`config.mk`:
```
export PLATFORM = asap7
export DESIGN_NAME = seq_restoring_divider
export DESIGN_NICKNAME = d
export VERILOG_FILES = /design/src/rtl/kyber_arith_pkg.sv /design/src/rtl/div_restoring_step.sv /design/src/rtl/seq_restoring_divider.sv
export SDC_FILE = /design/constraint.sdc
export NUM_CORES = 1
export LEC_CHECK = 0
export BUFFER_PORTS_ARGS = -buffer_cell BUFx2_ASAP7_75t_R
export CAP_MARGIN = 15
export CORE_MARGIN = 1
export CORE_UTILIZATION = 61
export CORNER = BC
export DETAILED_ROUTE_END_ITERATION = 8
export PLACE_DENSITY = 0.86
export SYNTH_ARGS = -nofsm -noshare
export SYNTH_HDL_FRONTEND = slang
export SYNTH_HIERARCHICAL = 1
export SYNTH_MINIMUM_KEEP_SIZE = 0
export SYNTH_SLANG_ARGS = --single-unit
```
`constraint.sdc`:
```
# times in ps, capacitances in fF
create_clock -name clk -period 910 [get_ports clk]
set_clock_uncertainty 15 [all_clocks]
set_input_delay 45.5 -clock clk [delete_from_list [all_inputs] [get_ports clk]]
set_output_delay 45.5 -clock clk [all_outputs]
set_load 5 [all_outputs]
```
`src/rtl/kyber_arith_pkg.sv`:
```
// Shared Kyber arithmetic constants, default divider widths and divider FSM states.
package kyber_arith_pkg;

   localparam int unsigned KYBER_Q            = 3329;
   localparam int unsigned KYBER_COEFF_W      = 12;
   localparam int unsigned DEFAULT_DIVIDEND_W = 24;
   localparam int unsigned DEFAULT_DIVISOR_W  = KYBER_COEFF_W;

   typedef enum logic [1:0] {
      ST_IDLE = 2'd0,
      ST_RUN  = 2'd1,
      ST_DONE = 2'd2
   } div_state_e;

endpackage : kyber_arith_pkg

```
`src/rtl/div_restoring_step.sv`:
```
// One radix-2 restoring step: shift in a dividend bit, compare and subtract.
module div_restoring_step #(
   parameter int unsigned DIVISOR_W = 12
) (
   input  logic [DIVISOR_W:0]   i_r,
   input  logic                 i_bit,
   input  logic [DIVISOR_W-1:0] i_d,
   output logic [DIVISOR_W:0]   o_r,
   output logic                 o_q
);

   localparam int unsigned RW = DIVISOR_W + 1;
   localparam int unsigned SW = DIVISOR_W + 2;

   logic [RW-1:0] w_t;
   logic [SW-1:0] w_sub;

   // Trial value drops the partial remainder's top bit, which is zero while R < D.
   assign w_t   = RW'({i_r, i_bit});
   // One extra bit so the borrow out doubles as the T >= D decision.
   assign w_sub = SW'(w_t) - SW'(i_d);
   assign o_q   = ~w_sub[SW-1];
   assign o_r   = o_q ? w_sub[RW-1:0] : w_t;

endmodule : div_restoring_step

```
`src/rtl/seq_restoring_divider.sv`:
```
// Iterative unsigned restoring divider, one quotient bit per clock, valid/ready on both sides.
module seq_restoring_divider
   import kyber_arith_pkg::*;
#(
   parameter int unsigned DIVIDEND_W = DEFAULT_DIVIDEND_W,
   parameter int unsigned DIVISOR_W  = DEFAULT_DIVISOR_W
) (
   input  logic                  clk,
   input  logic                  reset,
   input  logic                  in_valid,
   output logic                  in_ready,
   input  logic [DIVIDEND_W-1:0] dividend,
   input  logic [DIVISOR_W-1:0]  divisor,
   output logic                  out_valid,
   input  logic                  out_ready,
   output logic [DIVIDEND_W-1:0] quotient,
   output logic [DIVISOR_W-1:0]  remainder,
   output logic                  div_by_zero
);

   localparam int unsigned CNT_W = (DIVIDEND_W > 1) ? $clog2(DIVIDEND_W) : 1;

   div_state_e            r_state;
   logic [DIVIDEND_W-1:0] r_q;
   logic [DIVISOR_W-1:0]  r_d;
   logic [DIVISOR_W:0]    r_r;
   logic [CNT_W-1:0]      r_cnt;
   logic                  r_in_ready;
   logic                  r_out_valid;
   logic [DIVIDEND_W-1:0] r_quotient;
   logic [DIVISOR_W-1:0]  r_remainder;
   logic                  r_dbz;

   logic [DIVISOR_W:0]    w_r_next;
   logic                  w_q_bit;
   logic [DIVIDEND_W-1:0] w_q_next;

   div_restoring_step #(
      .DIVISOR_W (DIVISOR_W)
   ) u_step (
      .i_r   (r_r),
      .i_bit (r_q[DIVIDEND_W-1]),
      .i_d   (r_d),
      .o_r   (w_r_next),
      .o_q   (w_q_bit)
   );

   // Dividend bits leave at the MSB while quotient bits enter at the LSB.
   assign w_q_next = {r_q[DIVIDEND_W-2:0], w_q_bit};

   // Control FSM and datapath registers; reset discards any in-flight division.
   always_ff @(posedge clk) begin
      if (reset) begin
         r_state     <= ST_IDLE;
         r_q         <= '0;
         r_d         <= '0;
         r_r         <= '0;
         r_cnt       <= '0;
         r_in_ready  <= 1'b1;
         r_out_valid <= 1'b0;
         r_quotient  <= '0;
         r_remainder <= '0;
         r_dbz       <= 1'b0;
      end else begin
         case (r_state)
            ST_IDLE: begin
               if (in_valid && r_in_ready) begin
                  r_q        <= dividend;
                  r_d        <= divisor;
                  r_r        <= '0;
                  r_cnt      <= CNT_W'(DIVIDEND_W - 1);
                  r_in_ready <= 1'b0;
                  if (divisor == '0) begin
                     r_state     <= ST_DONE;
                     r_out_valid <= 1'b1;
                     r_quotient  <= '1;
                     r_remainder <= '0;
                     r_dbz       <= 1'b1;
                  end else begin
                     r_state <= ST_RUN;
                  end
               end
            end
            ST_RUN: begin
               r_r <= w_r_next;
               r_q <= w_q_next;
               if (r_cnt == '0) begin
                  r_state     <= ST_DONE;
                  r_out_valid <= 1'b1;
                  r_quotient  <= w_q_next;
                  r_remainder <= DIVISOR_W'(w_r_next);
                  r_dbz       <= 1'b0;
               end else begin
                  r_cnt <= r_cnt - CNT_W'(1);
               end
            end
            ST_DONE: begin
               if (out_ready) begin
                  r_state     <= ST_IDLE;
                  r_out_valid <= 1'b0;
                  r_in_ready  <= 1'b1;
               end
            end
            default: begin
               r_state     <= ST_IDLE;
               r_in_ready  <= 1'b1;
               r_out_valid <= 1'b0;
            end
         endcase
      end
   end

   assign in_ready    = r_in_ready;
   assign out_valid   = r_out_valid;
   assign quotient    = r_quotient;
   assign remainder   = r_remainder;
   assign div_by_zero = r_dbz;

endmodule : seq_restoring_divider
```
## After elaboration in Yosys (flattened, before gate mapping)

Cells that the tools add are included.

| storage, ports and cells | value |
|---|---|
| flip-flop bits (word level) | 94 |
| bits of input ports | 40 |

| operators by class | value |
|---|---|
| add/subtract/negate cells | 2 |
| equal/unequal tests | 7 |
| mux-type cells | 31 |
| bitwise logic cells | 2 |
| reductions and logical operators | 12 |

Operators by type and width:

| kind | number |
|---|---|
| $mux W24 | 4 |
| $pmux W24 S2 | 2 |
| $mux W12 | 5 |
| $pmux W12 S2 | 2 |
| $sub A13 B12 Y14 | 1 |
| $logic_not A12 Y1 | 1 |
| $mux W5 | 2 |
| $ne A2 B2 Y1 const B | 5 |
| $pmux W5 S2 | 1 |
| $reduce_and A3 Y1 | 3 |
| $mux W2 | 4 |
| $reduce_and A4 Y1 | 2 |
| $mux W1 | 7 |
| $pmux W1 S3 | 2 |
| $pmux W2 S3 | 1 |
| $logic_not A5 Y1 | 1 |
| $sub A5 B1 Y5 const B | 1 |
| $reduce_and A2 Y1 | 2 |
| $eq A2 B1 Y1 const B | 1 |
| $eq A2 B2 Y1 const B | 1 |
| $logic_not A2 Y1 | 1 |
| $not A1 Y1 | 2 |
| $pmux W1 S2 | 1 |
| $reduce_bool A2 Y1 | 1 |
| $logic_and A1 B1 Y1 | 1 |

## Longest topological paths before layout

Gate-level depths: netlist of the first run.

| logic depth | value |
|---|---|
| depth after elaboration | 4 |
| depth in mapped cells | 15 |

## Cells and area by module

The synthesis of the first run kept the hierarchy.

By module, submodules not included:

| module | times used | cells an instance | area an instance (µm²) |
|---|---|---|---|
| seq_restoring_divider | 1 | 550 | 69.007 |
| div_restoring_step | 1 | 132 | 14.828 |

## Worst setup path after synthesis of the first run

Ideal clock, no wire load.

| path | value |
|---|---|
| kind | register -> register |
| start point | register r_q[23] |
| end point | register r_remainder[11] (netlist: remainder[11]) |
| library setup time | 10.1 ps |
| data arrival time | 275.2 ps |
| data required time | 884.9 ps |
| setup slack | 609.7 ps |
| stages on the path, launching flop included | 16 |
| cells stage by stage | DFFHQNx1 > INVx1 > INVx1 > NAND2x1 > INVx1 > FAx1 > MAJx2 > OA211x2 > NOR2x2 > OA21x2 > INVx4 > AND3x1 > AO221x1 > OR3x2 > AND3x1 > OA211x2 |

| between the ends | value |
|---|---|
| cells in the longest elaborated chain, start to end | 4 |

RTL lines:

| element | RTL line | text |
|---|---|---|
| from (decl) | seq_restoring_divider.sv:24 | `logic [DIVIDEND_W-1:0] r_q;` |
| from (signal assigned) | seq_restoring_divider.sv:68 | `r_q <= dividend;` |
| from (signal assigned) | seq_restoring_divider.sv:86 | `r_q <= w_q_next;` |
| $sub A13 B12 Y14 | div_restoring_step.sv:21 | `assign w_sub = SW'(w_t) - SW'(i_d);` |
| $mux W12 | div_restoring_step.sv:23 | `assign o_r = o_q ? w_sub[RW-1:0] : w_t;` |
| named net w_r_next[11] | seq_restoring_divider.sv:34 | `logic [DIVISOR_W:0] w_r_next;` |
| $mux W12 | seq_restoring_divider.sv:87 | `if (r_cnt == '0) begin` |
| $pmux W12 S2 | seq_restoring_divider.sv:65 | `case (r_state)` |
| to (signal assigned) | seq_restoring_divider.sv:91 | `r_remainder <= DIVISOR_W'(w_r_next);` |
| to (decl) | seq_restoring_divider.sv:31 | `logic [DIVISOR_W-1:0] r_remainder;` |

The timed path passes the listed nets, and every way through them passes these cells. The select of a mux whose other input is x is not followed.
A chain may end at the register's enable or synchronous reset.

## Worst setup path in the final report of the first run

| path | value |
|---|---|
| start point | register r_state[0] |
| end point | register r_q[22] |

| between the ends | value |
|---|---|
| cells in the longest elaborated chain, start to end | 3 |

RTL lines:

| element | RTL line | text |
|---|---|---|
| from (decl) | seq_restoring_divider.sv:23 | `div_state_e r_state;` |
| from (signal assigned) | seq_restoring_divider.sv:54 | `r_state <= ST_IDLE;` |
| from (signal assigned) | seq_restoring_divider.sv:74 | `r_state <= ST_DONE;` |
| from (signal assigned) | seq_restoring_divider.sv:80 | `r_state <= ST_RUN;` |
| $eq A2 B1 Y1 or $logic_not A2 Y1 (tied branches) | seq_restoring_divider.sv:65 |  |
| $reduce_bool A2 Y1 (no source line) or $ne A2 B2 Y1 (tied branches) | -- |  |
| $reduce_and A2 Y1 (no source line) | -- |  |

Parallel ways exist; a longest one is shown, timed or not.

==> results.ini, run 1 <==
[outcome]
run_status=finished, final reports clean

[global_route]
maximum_number_of_pins_on_one_net_before_global_route_repair=91
grt_pass1_wl_um=2620
global_route.usage.total_pct=10.9
m4_usage_grt_pct=2.92
grt_util_m3_pct=21.5
grt_overflow=0
grt.busiest_layer=M2
grt.m2_usage_pct=25.4
first_global_vias=5701

[routing]
via_per_inst=7.91
ant_nets=0
wl_m3_um=786
wirelength_m2_um=564
drt_first_pass_iters=4
final_routed_wirelength_across_all_metal_layers_um=1640
first_iter_violations=344
via_count=6387
detail_route.wl_per_cell_um=2.03
route.m4.wl_um=229
drc_errors=0

[cells_and_area]
ratio_of_cells_with_drive_above_1_in_the_final_layout_pct=36.1
fillerInstances=639
areaGrowthSynthToFinish_pct=8.26
final-instance-count-excl-fill=807
antenna_diode_instance_count=0
fin_nets=759

[clock_tree]
worst_skew_pair.late_latency_ps=50
cts_tree=built
cts_buffers=9
numClockSinks=94
postCtsSetupRepairBufs=0
ctsHtreeMaxLevel=3
clkTransAtPathRegs_ps=23
cts_root_buffer=BUFx4_ASAP7_75t_R
postCtsHoldBufs=14
max-clock-path-buffers=2
post_cts_resized=0

[place]
place_ws_ps=376
port_buffers=78
dp_hpwl_um=1090
dpl.cell_count=777
gp_routability_congestion=0.543

[synth]
avgSynthCellArea_um2=0.123
ys.warnings.count=33
synthesis.nets=715
area_of_the_mapped_netlist_um2=82.9
synthCells=674

[sta]
slew_viol_final=0
actual_slew_at_the_worst_max_slew_pin_ps=250
post-route-min-period_ps=542
finalSetupViolCount=0
rsz0062_at_grt=no
final.hold.worst_slack_ps=1.08
setup_tns_final_ps=0
max_slew_margin_pct=21.8
fin_crit_sh_pct=59.6
setup_slack_ps=368
max_freq_mhz=1850
hold_violations=0

[critical_path]
worst_reg2reg_endpoint=r_q[22]$_SDFFE_PP0P_
crit_cells=4
arrival_time_at_the_worst_endpoint_ps=567
critical_path.reg2reg.startpoint=r_state[0]$_SDFFE_PP0P_
setup.worst_path.end_class=flop
critical_path.slowest_cell=INVx1_ASAP7_75t_R
reg2reg_depth=4
worst_path_largest_cell_delay_ps=135
critPathBufInv=1
r2r_setup_slack_ps=368
setup.worst_path.start_class=flop
worst-setup-path-type=reg -> reg
critical-path-top-delay-family=compound AO/OA/AOI/OAI gates
timing.critical_path.fanout_max=43
setup.worst_path.start=r_state[0]$_SDFFE_PP0P_
cp_data_required_time_ps=935
setup.worst_path.end=r_q[22]$_SDFFE_PP0P_
worstPathCellList=INVx1 > AO21x1 > NAND2x1 > OA211x2

[power]
clock_power_share_pct=15.2
power_frac_comb_pct=52.8
netSwitchingPower_uw=278
pwr-share-seq_pct=32.1
internal_power_uw=458
p_leak_uw=0.0567
power.ir.vdd_worst_mv=2.37
netSwitchingFraction_pct=37.8
p_per_area_nw_per_um2=8200

[floorplan]
floorplan.initialDensity_pct=63.0
die_width_um=13.7
row_count=42
floorplan.die_area_um2=187
fp.coreArea_um2=132
floorplan.io_pins=79
floorplan.die.height_um=13.7

[worst_hold_path]
worstHoldPathType=in -> reg
whs_path_depth=3

[job]
timing.max_cap.violations=0

## area by class of cell
class / count / area, µm² / share of cell area (%)
Clock inverter: 3 / 0.583 / 0.650
Timing Repair Buffer: 94 / 7.00 / 7.79
Tap cell: 84 / 2.45 / 2.73
Sequential cell: 94 / 27.4 / 30.5
Clock buffer: 13 / 1.78 / 1.98
Multi-Input combinational cell: 406 / 45.5 / 50.7
Inverter: 113 / 5.02 / 5.59
## worst min-delay path, stage by stage
cell and delay, ps:
BUFx2_ASAP7_75t_R 10, BUFx2_ASAP7_75t_R 16, AOI211x1_ASAP7_75t_R 8
## flip-flops by register name, indices dropped and copies added (netlist names)
register     cells
quotient        24
r_q             24
r_d             12
r_r             12
remainder       12
r_cnt            5
r_state          2
div_by_zero      1
in_ready         1
out_valid        1
## power by group through the flow
| stage | clock network, µW | logic, µW | registers (µW) |
|---|---|---|---|
| 2_1_floorplan | 0 | 362 | 232 |
| 3_3_place_gp | 0 | 377 | 242 |
| 3_5_place_dp | 0 | 383 | 243 |
| 4_1_cts | 112 | 387 | 236 |
| 5_1_grt | 116 | 403 | 238 |
| 6_report | 112 | 388 | 236 |
## metal layers
layer	vias up	share of wire [%]
M1	2433	-
M4	64	14
M7	-	0
M3	545	48
M5	0	3.7
M6	0	0
M2	3345	34
## placed cells by master, fill, tap and decap left out, types with 9 or more instances in the layout
master	instances
BUFx4_ASAP7_75t_R	9
XNOR2x1_ASAP7_75t_R	11
DFFHQNx1_ASAP7_75t_R	93
OA211x2_ASAP7_75t_R	76
AND3x1_ASAP7_75t_R	45
NAND2x1_ASAP7_75t_R	27
XNOR2x2_ASAP7_75t_R	15
AND2x2_ASAP7_75t_R	12
AO21x1_ASAP7_75t_R	62
OA21x2_ASAP7_75t_R	20
OR3x1_ASAP7_75t_R	28
AOI21x1_ASAP7_75t_R	18
AO221x1_ASAP7_75t_R	42
INVx1_ASAP7_75t_R	111
BUFx2_ASAP7_75t_R	93
## metrics by stage
| stage | instance area [µm²] | util [%] | power, µW |
|---|---|---|---|
| after global placement | 86.2 | 65.5 | 619 |
| after floorplan | 82.9 | - | 594 |
| after global routing | 89.8 | 68.2 | 757 |
| after CTS | 89.8 | 68.2 | 735 |
| after detailed placement | 86.4 | 65.6 | 626 |
| final | 89.8 | 68.2 | 736 |
## worst min path at each step
stage	from	endpoint	slack (ps)
4_1_cts	reset	div_by_zero$_SDFFE_PP0P_	0.03
3_5_place_dp	div_by_zero$_SDFFE_PP0P_	div_by_zero$_SDFFE_PP0P_	27
6_report	reset	div_by_zero$_SDFFE_PP0P_	1
2_1_floorplan	div_by_zero$_SDFFE_PP0P_	div_by_zero$_SDFFE_PP0P_	24
5_1_grt	reset	div_by_zero$_SDFFE_PP0P_	0.04
3_3_place_gp	div_by_zero$_SDFFE_PP0P_	div_by_zero$_SDFFE_PP0P_	26
(Power assumes the default switching activity.)
==> run 2, diff against run 1 <==
--- a/config.mk
+++ b/config.mk
@@ -8,10 +8,10 @@
 export BUFFER_PORTS_ARGS = -buffer_cell BUFx2_ASAP7_75t_R
 export CAP_MARGIN = 15
 export CORE_MARGIN = 1
-export CORE_UTILIZATION = 61
+export CORE_UTILIZATION = 59
 export CORNER = BC
 export DETAILED_ROUTE_END_ITERATION = 8
-export PLACE_DENSITY = 0.86
+export PLACE_DENSITY = 0.84
 export SYNTH_ARGS = -nofsm -noshare
 export SYNTH_HDL_FRONTEND = slang
 export SYNTH_HIERARCHICAL = 1
==> constraint.sdc (replaced) <==
# times in ps, capacitances in fF
create_clock -name clk -period 560 [get_ports clk]
set_clock_uncertainty 15 [all_clocks]
set_input_delay 28 -clock clk [delete_from_list [all_inputs] [get_ports clk]]
set_output_delay 28 -clock clk [all_outputs]
set_load 5 [all_outputs]
==> results.ini, run 2 (synthesis gave the netlist of run 1 again) <==
[outcome]
run_status=finished, final reports clean

[place]
place_area_um2=86.9  ; +0.57%
place_ws_ps=222  ; -154 ps
dp_hpwl_um=1130  ; +2.9%
gp_routability_congestion=0.551  ; +1.5%
port_buffers=78  ; unchanged

[cells_and_area]
postLayoutCoreUtil_pct=67.9  ; -0.30 points
areaGrowthSynthToFinish_pct=12.4
area_taken_by_multi_input_logic_gates_um2=45.5  ; unchanged
fillerInstances=684  ; +7.0%
post-route-cell-area_um2=93.2  ; +3.8%
layout.cells.most_common=BUFx2_ASAP7_75t_R
antenna_diode_instance_count=0  ; unchanged
ratio_of_cells_with_drive_above_1_in_the_final_layout_pct=39.8  ; +3.7 points
seqCellArea_um2=27.4  ; unchanged
most-common-layout-cells=134 x BUFx2_ASAP7_75t_R, 111 x INVx1_ASAP7_75t_R, 93 x DFFHQNx1_ASAP7_75t_R, 76 x OA211x2_ASAP7_75t_R, 62 x AO21x1_ASAP7_75t_R
fin_nets=804  ; +5.9%

[critical_path]
critical-path-top-delay-family=simple AND/OR/NAND/NOR gates
critical_path.slowest_cell=OR4x1_ASAP7_75t_R
cp_data_required_time_ps=585  ; -350 ps
critPathBufInv=1  ; unchanged
arrival_time_at_the_worst_endpoint_ps=376  ; -191 ps
setup.worst_path.start_class=flop
timing.critical_path.fanout_max=29  ; -33%
worst_reg2reg_endpoint=r_cnt[2]$_SDFFE_PP0P_
worst-setup-path-type=reg -> reg
reg2reg_depth=4  ; unchanged
crit_cells=4  ; unchanged
r2r_setup_slack_ps=209  ; -159 ps
worstPathCellList=INVx1 > OR4x1 > AND2x2 > AOI221x1
critical_path.reg2reg.startpoint=r_state[1]$_SDFFE_PP0P_
worst_path_largest_cell_delay_ps=105  ; -30 ps
setup.worst_path.end_class=flop

[worst_hold_path]
min_from=out_ready
hold-path-endpoint=r_state[0]$_SDFFE_PP0P_
worstHoldPathType=in -> reg
whs_path_depth=5  ; +2

[floorplan]
floorplan.die.height_um=13.9  ; +1.4%
floorplan.initialDensity_pct=60.4  ; -2.6 points
fp.coreArea_um2=137  ; +4.3%
floorplan.io_pins=79  ; unchanged
floorplan.die_area_um2=192  ; +2.9%
die_width_um=13.9  ; +1.4%
row_count=43  ; +2.4%

[routing]
via_per_inst=7.66  ; -3.2%
drc_errors=0  ; unchanged
detail_route.wl_per_cell_um=2.07  ; +1.6%
drt_first_pass_iters=4  ; unchanged
ant_nets=0  ; unchanged
final_routed_wirelength_across_all_metal_layers_um=1770  ; +7.6%
first_iter_violations=189  ; -45%
via_count=6542  ; +2.4%

[sta]
setup_tns_final_ps=0  ; unchanged
finalSetupViolCount=0  ; unchanged
slew_viol_final=0  ; unchanged
max_freq_mhz=2850  ; +54%
post-route-min-period_ps=351  ; -191 ps
fin_crit_sh_pct=62.7  ; +3.1 points
setup_slack_ps=209  ; -159 ps
max_slew_margin_pct=40.8  ; +19 points
hold_violations=0  ; unchanged
actual_slew_at_the_worst_max_slew_pin_ps=190  ; -60.6 ps
rsz0062_at_grt=no

[job]
timing.max_cap.violations=0  ; unchanged

[clock_tree]
cts_root_buffer=BUFx4_ASAP7_75t_R
numClockSinks=94  ; unchanged
max-clock-path-buffers=2  ; unchanged
clkTransAtPathRegs_ps=23  ; about the same
ctsHtreeMaxLevel=3  ; unchanged
worst_skew_pair.late_latency_ps=50  ; about the same
cts_buffers=9  ; unchanged
cts_tree=built
post_cts_resized=0  ; unchanged

[global_route]
grt_pass1_wl_um=2870  ; +9.7%
maximum_number_of_pins_on_one_net_before_global_route_repair=66  ; -27%
first_global_vias=6175  ; +8.3%
grt_overflow=0  ; unchanged
global_route.usage.total_pct=11.2  ; +0.35 points

[power]
p_leak_uw=0.0589  ; +4.0%
power.ir.vdd_worst_mv=3.85  ; +63%
p_per_area_nw_per_um2=12900  ; +58%
power.total_uw=1210  ; +64%

## run 2: where the power goes
part           switching [µW]  leakage [µW]  total, µW  internal, µW
Sequential               27.7        0.0153        371           344
Clock                    91.7       0.00186        186          93.9
Combinational             335        0.0418        650           315
Total                     454        0.0589       1210           753
## run 2: layout make-up
cell class	instances	share of cell area [%]
Clock inverter	2	0.454
Multi-Input combinational cell	406	48.8
Timing Repair Buffer	139	11.1
Sequential cell	94	29.4
Inverter	113	5.38
Tap cell	86	2.69
Clock buffer	14	2.11
## run 2: timing repair
item	4_1_cts	5_1_grt
endpoints found under the hold margin	42	0
setup buffers	0	0
hold buffers	54	0
## run 2: through the flow
stage,hold WS [ps],instances
floorplan,24.0,674
global placement,26.2,783
detailed placement,27.0,784
CTS,4.02,854
global route,4.70,854
finish,4.85,854
## run 2: worst register-to-register path, stage delays in order, from the launching register on
cell	delay (ps)
DFFHQNx2_ASAP7_75t_R	78
INVx1_ASAP7_75t_R	81
OR4x1_ASAP7_75t_R	109
AND2x2_ASAP7_75t_R	45
AOI221x1_ASAP7_75t_R	13
## run 2: worst max-delay path by stage
stage / from / to / slack [ps]
3_3_place_gp: r_state[1]$_SDFFE_PP0P_ / r_cnt[0]$_SDFFE_PP0P_ / 229
4_1_cts: r_state[1]$_SDFFE_PP0P_ / r_cnt[2]$_SDFFE_PP0P_ / 219
6_report: r_state[1]$_SDFFE_PP0P_ / r_cnt[2]$_SDFFE_PP0P_ / 209
3_5_place_dp: r_state[1]$_SDFFE_PP0P_ / r_cnt[0]$_SDFFE_PP0P_ / 222
5_1_grt: r_state[1]$_SDFFE_PP0P_ / r_cnt[2]$_SDFFE_PP0P_ / 201
2_1_floorplan: r_q[23]$_SDFFE_PP0P_ / remainder[11]$_SDFFE_PP0P_ / 262
## run 2: routing by layer
layer	vias to the layer above	track usage [%]	routed length [µm]
M7	-	0	0
M6	0	0	0
M5	0	3.23	56
M4	66	2.52	167
M3	442	23.5	908
M2	3505	25.2	633
M1	2529	-	-
==> run 3, diff against run 2 <==
--- a/config.mk
+++ b/config.mk
@@ -8,10 +8,10 @@
 export BUFFER_PORTS_ARGS = -buffer_cell BUFx2_ASAP7_75t_R
 export CAP_MARGIN = 15
 export CORE_MARGIN = 1
-export CORE_UTILIZATION = 59
+export CORE_UTILIZATION = 53
 export CORNER = BC
 export DETAILED_ROUTE_END_ITERATION = 8
-export PLACE_DENSITY = 0.84
+export PLACE_DENSITY = 0.8
 export SYNTH_ARGS = -nofsm -noshare
 export SYNTH_HDL_FRONTEND = slang
 export SYNTH_HIERARCHICAL = 1
==> constraint.sdc (replaced) <==
# times in ps, capacitances in fF
create_clock -name clk -period 320 [get_ports clk]
set_clock_uncertainty 15 [all_clocks]
set_input_delay 16 -clock clk [delete_from_list [all_inputs] [get_ports clk]]
set_output_delay 16 -clock clk [all_outputs]
set_load 5 [all_outputs]
==> results.ini, run 3 (synthesis gave the netlist of run 1 again) <==
[global_route]
grt_overflow=0  ; unchanged
maximum_number_of_pins_on_one_net_before_global_route_repair=56  ; -15%
grt_pass1_wl_um=2960  ; +3.1%
first_global_vias=6369  ; +3.1%
global_route.usage.total_pct=10.7  ; -0.57 points

[power]
power.ir.vdd_worst_mv=6.32  ; +64%
p_per_area_nw_per_um2=22000  ; +70%
p_leak_uw=0.0619  ; +5.1%

[cells_and_area]
areaGrowthSynthToFinish_pct=17.6
antenna_diode_instance_count=0  ; unchanged
post-route-cell-area_um2=97.5  ; +4.6%
layout.cells.most_common=BUFx2_ASAP7_75t_R
most-common-layout-cells=172 x BUFx2_ASAP7_75t_R, 110 x INVx1_ASAP7_75t_R, 93 x DFFHQNx1_ASAP7_75t_R, 76 x OA211x2_ASAP7_75t_R, 62 x AO21x1_ASAP7_75t_R
fin_nets=855  ; +6.3%
ratio_of_cells_with_drive_above_1_in_the_final_layout_pct=43.7  ; +3.9 points
fillerInstances=795  ; +16%

[routing]
wirelength_m2_um=649  ; +2.5%
drt_first_pass_iters=5  ; +1
route.m4.wl_um=233  ; +40%
via_per_inst=7.48  ; -2.4%
via_count=6813  ; +4.1%
drc_errors=0  ; unchanged
first_iter_violations=248  ; +31%
wl_m3_um=901  ; -0.77%
detail_route.wl_per_cell_um=2.03  ; -2.0%
final_routed_wirelength_across_all_metal_layers_um=1850  ; +4.5%
ant_nets=0  ; unchanged

[clock_tree]
numClockSinks=94  ; unchanged
max-clock-path-buffers=2  ; unchanged
cts_tree=built
ctsHtreeMaxLevel=3  ; unchanged
worst_skew_pair.late_latency_ps=51  ; about the same
cts_root_buffer=BUFx4_ASAP7_75t_R
clkTransAtPathRegs_ps=23  ; about the same
cts_buffers=9  ; unchanged

[sta]
post-route-min-period_ps=314  ; -36.9 ps
fin_crit_sh_pct=98.1  ; +35 points
finalSetupViolCount=0  ; unchanged
final.hold.worst_slack_ps=5.57  ; +0.721 ps
max_freq_mhz=3180  ; +12%
rsz0062_at_grt=no
setup_tns_final_ps=0  ; unchanged
max_slew_margin_pct=46.5  ; +5.8 points
hold_violations=0  ; unchanged
slew_viol_final=0  ; unchanged
actual_slew_at_the_worst_max_slew_pin_ps=171  ; -18.5 ps

[job]
timing.max_cap.violations=0  ; unchanged

[floorplan]
fp.coreArea_um2=155  ; +13%
die_width_um=14.5  ; +4.7%
floorplan.die_area_um2=210  ; +9.6%
floorplan.io_pins=79  ; unchanged
row_count=46  ; +7.0%
floorplan.initialDensity_pct=53.5  ; -6.9 points
floorplan.die.height_um=14.5  ; +4.7%

[critical_path]
setup.worst_path.end_class=flop
r2r_setup_slack_ps=6  ; -203 ps
critical_path.reg2reg.startpoint=r_q[23]$_SDFFE_PP0P_
timing.critical_path.fanout_max=14  ; -52%
setup.worst_path.start_class=flop
cp_data_required_time_ps=354  ; -231 ps
reg2reg_depth=15  ; +11
worst_reg2reg_endpoint=remainder[11]$_SDFFE_PP0P_
worst-setup-path-type=reg -> reg
arrival_time_at_the_worst_endpoint_ps=348  ; -28 ps

[worst_hold_path]
whs_path_depth=6  ; +1
min_from=out_ready
hold-path-endpoint=r_state[0]$_SDFFE_PP0P_
worstHoldPathType=in -> reg

[place]
place_area_um2=88.0  ; +1.3%
dp_hpwl_um=1180  ; +4.5%
port_buffers=78  ; unchanged
gp_routability_congestion=0.562  ; +2.0%

[outcome]
run_status=finished, final reports clean

## run 3: timing repair
action,in CTS,in global routing
gates resized for setup,0,2
hold buffers,94,0
hold endpoints to repair,44,0
setup endpoints to repair,0,1
setup buffers,0,1
## run 3: layout make-up
type	instances	area (µm²)	area share (%)
multi-input cells	406	45.5	46.7
flip-flops and latches	94	27.4	28.1
repair buffers	190	14.3	14.7
inverters	113	5.04	5.17
well taps	92	2.68	2.75
clock buffers	11	1.59	1.63
clock inverters	5	0.948	0.972
## run 3: how the worst max path moves through the flow
stage / startpoint / to / slack, ps / cells after the start
after floorplan: r_q[23]$_SDFFE_PP0P_ / remainder[11]$_SDFFE_PP0P_ / 22 / 15
after global placement: r_q[23]$_SDFFE_PP0P_ / remainder[11]$_SDFFE_PP0P_ / 7 / 15
after detailed placement: r_q[23]$_SDFFE_PP0P_ / remainder[11]$_SDFFE_PP0P_ / 1 / 15
after CTS: r_q[23]$_SDFFE_PP0P_ / remainder[11]$_SDFFE_PP0P_ / 6 / 15
after global routing: r_d[0]$_SDFFE_PP0P_ / remainder[11]$_SDFFE_PP0P_ / 0.1 / 14
final: r_q[23]$_SDFFE_PP0P_ / remainder[11]$_SDFFE_PP0P_ / 6 / 15
## run 3: metrics by stage
| step | util (%) | total power (µW) | instances | setup slack, ps |
|---|---|---|---|---|
| 2_1_floorplan | - | 1690 | 674 | 22.2 |
| 3_3_place_gp | 56.6 | 1780 | 799 | 7.44 |
| 3_5_place_dp | 56.8 | 1790 | 800 | 1.41 |
| 4_1_cts | 62.9 | 2130 | 910 | 6.33 |
| 5_1_grt | 62.9 | 2200 | 911 | 0.0990 |
| 6_report | 62.9 | 2140 | 911 | 6.00 |
## run 3: per-layer routing
| metal | global-route usage [%] | vias to the layer above | part of all wire [%] |
|---|---|---|---|
| M5 | 3.32 | 0 | 3.3 |
| M2 | 23.9 | 3577 | 35 |
| M3 | 21.7 | 546 | 49 |
| M6 | 0 | 0 | 0 |
| M4 | 2.70 | 64 | 13 |
| M7 | 0 | - | 0 |
| M1 | - | 2626 | - |
## run 3: power by group
group	total (µW)	internal, µW	switching [µW]	leakage [µW]
Clock	319	144	175	0.00180
Combinational	1180	577	602	0.0448
Sequential	646	602	44.3	0.0153
## run 3: worst max-delay path, cell delays in order, from the launching register on
cell and delay, ps:
DFFHQNx1_ASAP7_75t_R 38, INVx1_ASAP7_75t_R 9, INVx1_ASAP7_75t_R 11, NAND2x1_ASAP7_75t_R 7, INVx1_ASAP7_75t_R 10, FAx1_ASAP7_75t_R 19, MAJx2_ASAP7_75t_R 25, OA211x2_ASAP7_75t_R 27
NOR2x2_ASAP7_75t_R 9, OA21x2_ASAP7_75t_R 26, INVx5_ASAP7_75t_R 15, AND3x1_ASAP7_75t_R 16, AO221x1_ASAP7_75t_R 21, OR3x2_ASAP7_75t_R 24, AND3x1_ASAP7_75t_R 14, OA211x2_ASAP7_75t_R 23
